<file path="src/rtl/ce.sv">
// ce: pipelined signed multiply-accumulate over a CL_IN x KERNEL x KERNEL window with shift, optional ReLU and saturation
module ce #(
    parameter int CL_IN  = 4,
    parameter int KERNEL = 3,
    parameter int RELU   = 1,
    parameter int N      = 4,
    parameter int M      = 4,
    parameter int SR     = 2,
    localparam int E     = (KERNEL == 3) ? 3 : (KERNEL == 5) ? 4 : (KERNEL == 7) ? 5 : 1,
    localparam int W     = N + M + E + 3
) (
    input  logic                              clk,
    input  logic                              rst,
    input  logic [CL_IN*KERNEL*KERNEL*N-1:0]  data2conv,
    input  logic                              en_in,
    input  logic [CL_IN*KERNEL*KERNEL*M-1:0]  w,
    output logic signed [W-1:0]               d_out,
    output logic                              en_out
);
    localparam int P  = CL_IN * KERNEL * KERNEL;
    localparam int PW = N + M;
    // sum width covers P products of magnitude at most 2^(PW-2) with margin
    localparam int SW = PW + $clog2(P) + 1;
    // one extra bit so the saturation bounds always fit as positive/negative values
    localparam int CW = (SW > W ? SW : W) + 1;
    localparam logic signed [CW-1:0] MAXV = {{(CW-W+1){1'b0}}, {(W-1){1'b1}}};
    localparam logic signed [CW-1:0] MINV = {{(CW-W+1){1'b1}}, {(W-1){1'b0}}};

    logic [2:0]             v_q;
    logic signed [PW-1:0]   prod_q [P];
    logic signed [SW-1:0]   sum_d, sum_q, sh;
    logic signed [CW-1:0]   ext, rl;
    logic signed [W-1:0]    d_d, d_out_q;

    // valid bit travelling alongside the three data stages
    always_ff @(posedge clk) begin
        v_q <= rst ? '0 : {v_q[1:0], en_in};
    end

    // stage 1: full-precision element-wise products, loaded only for valid samples
    always_ff @(posedge clk) begin
        if (en_in)
            for (int i = 0; i < P; i++)
                prod_q[i] <= PW'($signed(data2conv[i*N +: N])) * PW'($signed(w[i*M +: M]));
    end

    // full-precision sum of all products
    always_comb begin
        sum_d = '0;
        for (int i = 0; i < P; i++)
            sum_d = sum_d + SW'(prod_q[i]);
    end

    // stage 2: register the sum
    always_ff @(posedge clk) begin
        if (v_q[0])
            sum_q <= sum_d;
    end

    // floor shift, optional ReLU, then clamp to the output range
    always_comb begin
        sh  = sum_q >>> SR;
        ext = CW'(sh);
        rl  = (RELU != 0 && ext[CW-1]) ? '0 : ext;
        d_d = (rl > MAXV) ? MAXV[W-1:0] : (rl < MINV) ? MINV[W-1:0] : rl[W-1:0];
    end

    // stage 3: output register holds its value between valid results
    always_ff @(posedge clk) begin
        if (rst)
            d_out_q <= '0;
        else if (v_q[1])
            d_out_q <= d_d;
    end

    assign d_out  = d_out_q;
    assign en_out = v_q[2];
endmodule

</file>
<file path="config.mk">
export PLATFORM = asap7
export DESIGN_NAME = ce
export DESIGN_NICKNAME = d
export VERILOG_FILES = /design/src/rtl/ce.sv
export SDC_FILE = /design/constraint.sdc
export NUM_CORES = 2
export LEC_CHECK = 0
export ABC_AREA = 1
export BUFFER_PORTS_ARGS = -buffer_cell BUFx4_ASAP7_75t_R
export CELL_PAD_IN_SITES_DETAIL_PLACEMENT = 0
export CELL_PAD_IN_SITES_GLOBAL_PLACEMENT = 2
export CORE_ASPECT_RATIO = 1.25
export CORE_UTILIZATION = 30
export CORNER = WC
export DETAILED_ROUTE_END_ITERATION = 8
export PLACE_DENSITY_LB_ADDON = 0.05
export SLEW_MARGIN = 30
export SYNTH_ARGS = -nofsm -noshare
export SYNTH_HDL_FRONTEND = slang
export SYNTH_SLANG_ARGS = --single-unit
</file>
<file path="constraint.sdc">
# times in ps, capacitances in fF
create_clock -name clk -period 2620 [get_ports clk]
set_input_delay 262 -clock clk [delete_from_list [all_inputs] [get_ports clk]]
set_output_delay 262 -clock clk [all_outputs]
set_load 0.5 [all_outputs]
</file>
==> reports/qor.csv <==
metric;value;unit
depth of the worst hold-timing path;1;
Final Skew;9.50;ps
# DRC;0;
Bufs on Longest Clock Path;3;
Clk Latency, worst-skew pair;113;ps
Hold EP;prod_q[7][26]$_DFFE_PP_;
fin crit period;1473;ps
r2r startpoint;prod_q[2][2]$_DFFE_PP_;
Syn Inst Count;3872;
critical path data arrival time;1563;ps
GP Congestion;0.551;
status;finished, final reports clean;
Starting DRT DRC Count;610;
clock slew at reported path FFs;21;ps
Netlist cell types;29;
Root Buffer;BUFx16f;
Most used DFF post-synth;DFFHQNx1;
Antenna diodes;0;
Routed wire per std cell;2.44;µm
synthesized cell area;478;µm²
RSZ-0062 raised after global routing;no;
post-DP HPWL;9780;µm
setup TNS;0;ps
number of global-route vias before repair;29916;
final wirelength;11100;µm
fraction of registers with async set/reset;0;%
Rows;164;
post-cts resize count;0;
largest net degree at the start of global routing;71;
I/O pin cnt;306;
setup repair bufs after CTS;0;
worst r2r path cells;28;
critical-path maximum fanout;3;
capturing point of the worst reg2reg path;sum_q[13]$_DFFE_PP_;
Overflow after GRT;0;
Crit-path slowest cell;FAx1;
Hold Worst Slack;77.2;ps
Slew @ Worst Pin;216;ps
die width;37.7;µm
layout cell share with drive strength beyond 1;29.1;%
full die area;0.00176;mm²
endpoint type of the worst setup path;flip-flop;
CTS tree;done;
Via Count;29352;
die height;46.6;µm
final worst-path cycle share;56.2;%
# setup viols final;0;
max incr delay on CP;146;ps
via/cell ratio;6.45;
Worst slew margin;32.6;%
Core Region;0.00158;mm²
MaxCap Viol Count;0;
final hold vios;0;
H-tree levels;1;
YS warnings;1;
area grow syn2layout;10.9;%
drt pass-1 iters;4;
Slew Viols, Final;0;
dpl cell area;515;µm²
fmax;679;MHz
Total GRT Usage;7.68;%
Hold Path Class;flip-flop to flip-flop;
Worst setup SP type;flip-flop;
# nets final;4959;
Seq/Total Area, Yosys;19.2;%
crit path kind;flip-flop to flip-flop;
cell family with most CP delay;adder cells;
sum of buffers and inverters on the critical path;9;
Syn Area/Cell;0.123;µm²
min-delay src;prod_q[7][26]$_DFFE_PP_;
Post-Layout Inst Area;530;µm²
first-pass GRT wire length;17100;µm
antenna-violating nets left;0;
clock buffer count from CTS;22;
clock sinks;315;
hold bufs inserted after CTS;0;
starting density of the core;30.3;%
port bufs;303;
R2R Setup Slk;1147;ps
Yosys reg bits;315;
required time of the critical path;2710;ps
-- per-stage QoR --
stage | setup slack (ps) | std cells | util, %
finish | 1147 | 4548 | 33.6
global route | 1041 | 4548 | 33.6
CTS | 1114 | 4542 | 33.5
detailed placement | 1122 | 4502 | 32.7
global placement | 1119 | 4489 | 32.6
floorplan | 1270 | 3873 | -
-- registers in the layout (all words and copies together), names as in the netlist --
signal and count:
prod_q 288, sum_q 12, v_q 3, d_out 12
-- layer usage --
layer | track usage [%] | vias up | share of wire (%) | routed length [µm]
M1 | - | 11138 | - | -
M7 | 0 | - | 0 | 0
M5 | 1.25 | 0 | 2.3 | 258
M3 | 17.5 | 732 | 55 | 6050
M6 | 0 | 0 | 0 | 0
M2 | 17.0 | 17278 | 40 | 4390
M4 | 1.07 | 204 | 3.5 | 386
-- cell usage after synthesis (55+ instances only) --
cell	instances	area share, %
FAx1	547	23
AND2x2	281	5.1
AOI21x1	87	2.1
OR3x1	55	1.0
NOR2x1	268	4.9
BUFx2	108	1.6
INVx1	824	7.5
AND3x1	130	2.4
AO22x1	81	2.2
AO21x1	226	4.1
XNOR2x2	69	2.3
XOR2x2	362	12
DFFHQNx1	315	19
NAND2x1	222	4.1
-- logic make-up after synthesis --
kind of cell               synth area share, %
and+or+nand+nor                           19.0
buffers and inverters                     9.24
AOI/OAI and AO/OA                         13.7
adders and majority gates                 24.2
xor gates and xnor gates                  14.6
DFF                                       19.2
other                                  0.00916
-- how the worst max path moves through the flow --
stage / start / to / slack [ps] / cells after the start
2_1_floorplan: prod_q[3][15]$_DFFE_PP_ / sum_q[13]$_DFFE_PP_ / 1270 / 23
3_3_place_gp: prod_q[4][12]$_DFFE_PP_ / sum_q[13]$_DFFE_PP_ / 1119 / 26
3_5_place_dp: prod_q[2][3]$_DFFE_PP_ / sum_q[13]$_DFFE_PP_ / 1122 / 28
4_1_cts: prod_q[8][23]$_DFFE_PP_ / sum_q[13]$_DFFE_PP_ / 1114 / 23
5_1_grt: prod_q[8][31]$_DFFE_PP_ / sum_q[13]$_DFFE_PP_ / 1041 / 23
6_report: prod_q[2][2]$_DFFE_PP_ / sum_q[13]$_DFFE_PP_ / 1147 / 28
-- final cells by class --
cell class                      count  area (µm²)
Sequential cell                   315        91.9
Tap cell                          411        12.0
Inverter                          825        36.2
Clock inverter                      5       0.612
Tie cell                            2      0.0875
Fill cell                        7978        1050
Clock buffer                       35        12.0
Multi-Input combinational cell   2621         342
Timing Repair Buffer              334        35.5
-- layout by cell type (no fill, tap or decap), types with 3 or more instances in the layout --
| cell | instances |
|---|---|
| DFFHQNx1 | 315 |
| OR2x2 | 54 |
| XNOR2x2 | 69 |
| NAND2x1 | 222 |
| BUFx24 | 22 |
| AOI22x1 | 49 |
| OAI21x1 | 50 |
| BUFx2 | 19 |
| OR3x1 | 55 |
| XOR2x2 | 362 |
| FAx1 | 547 |
| BUFx10 | 6 |
| XOR2x1 | 3 |
| AO22x1 | 81 |
| AO21x1 | 226 |
| OAI22x1 | 40 |
| BUFx4 | 302 |
| BUFx5 | 6 |
| BUFx16f | 9 |
| AND2x2 | 281 |
| MAJx2 | 31 |
| OA221x2 | 4 |
| AO32x1 | 19 |
| NOR2x1 | 268 |
| AOI21x1 | 87 |
| INVx1 | 822 |
| AND3x1 | 130 |
| INVx3 | 5 |
| OA21x2 | 24 |
| NAND3x1 | 16 |
Power is not shown: default switching activity piles up to over one toggle a cycle in this logic, so the estimate is an artifact.
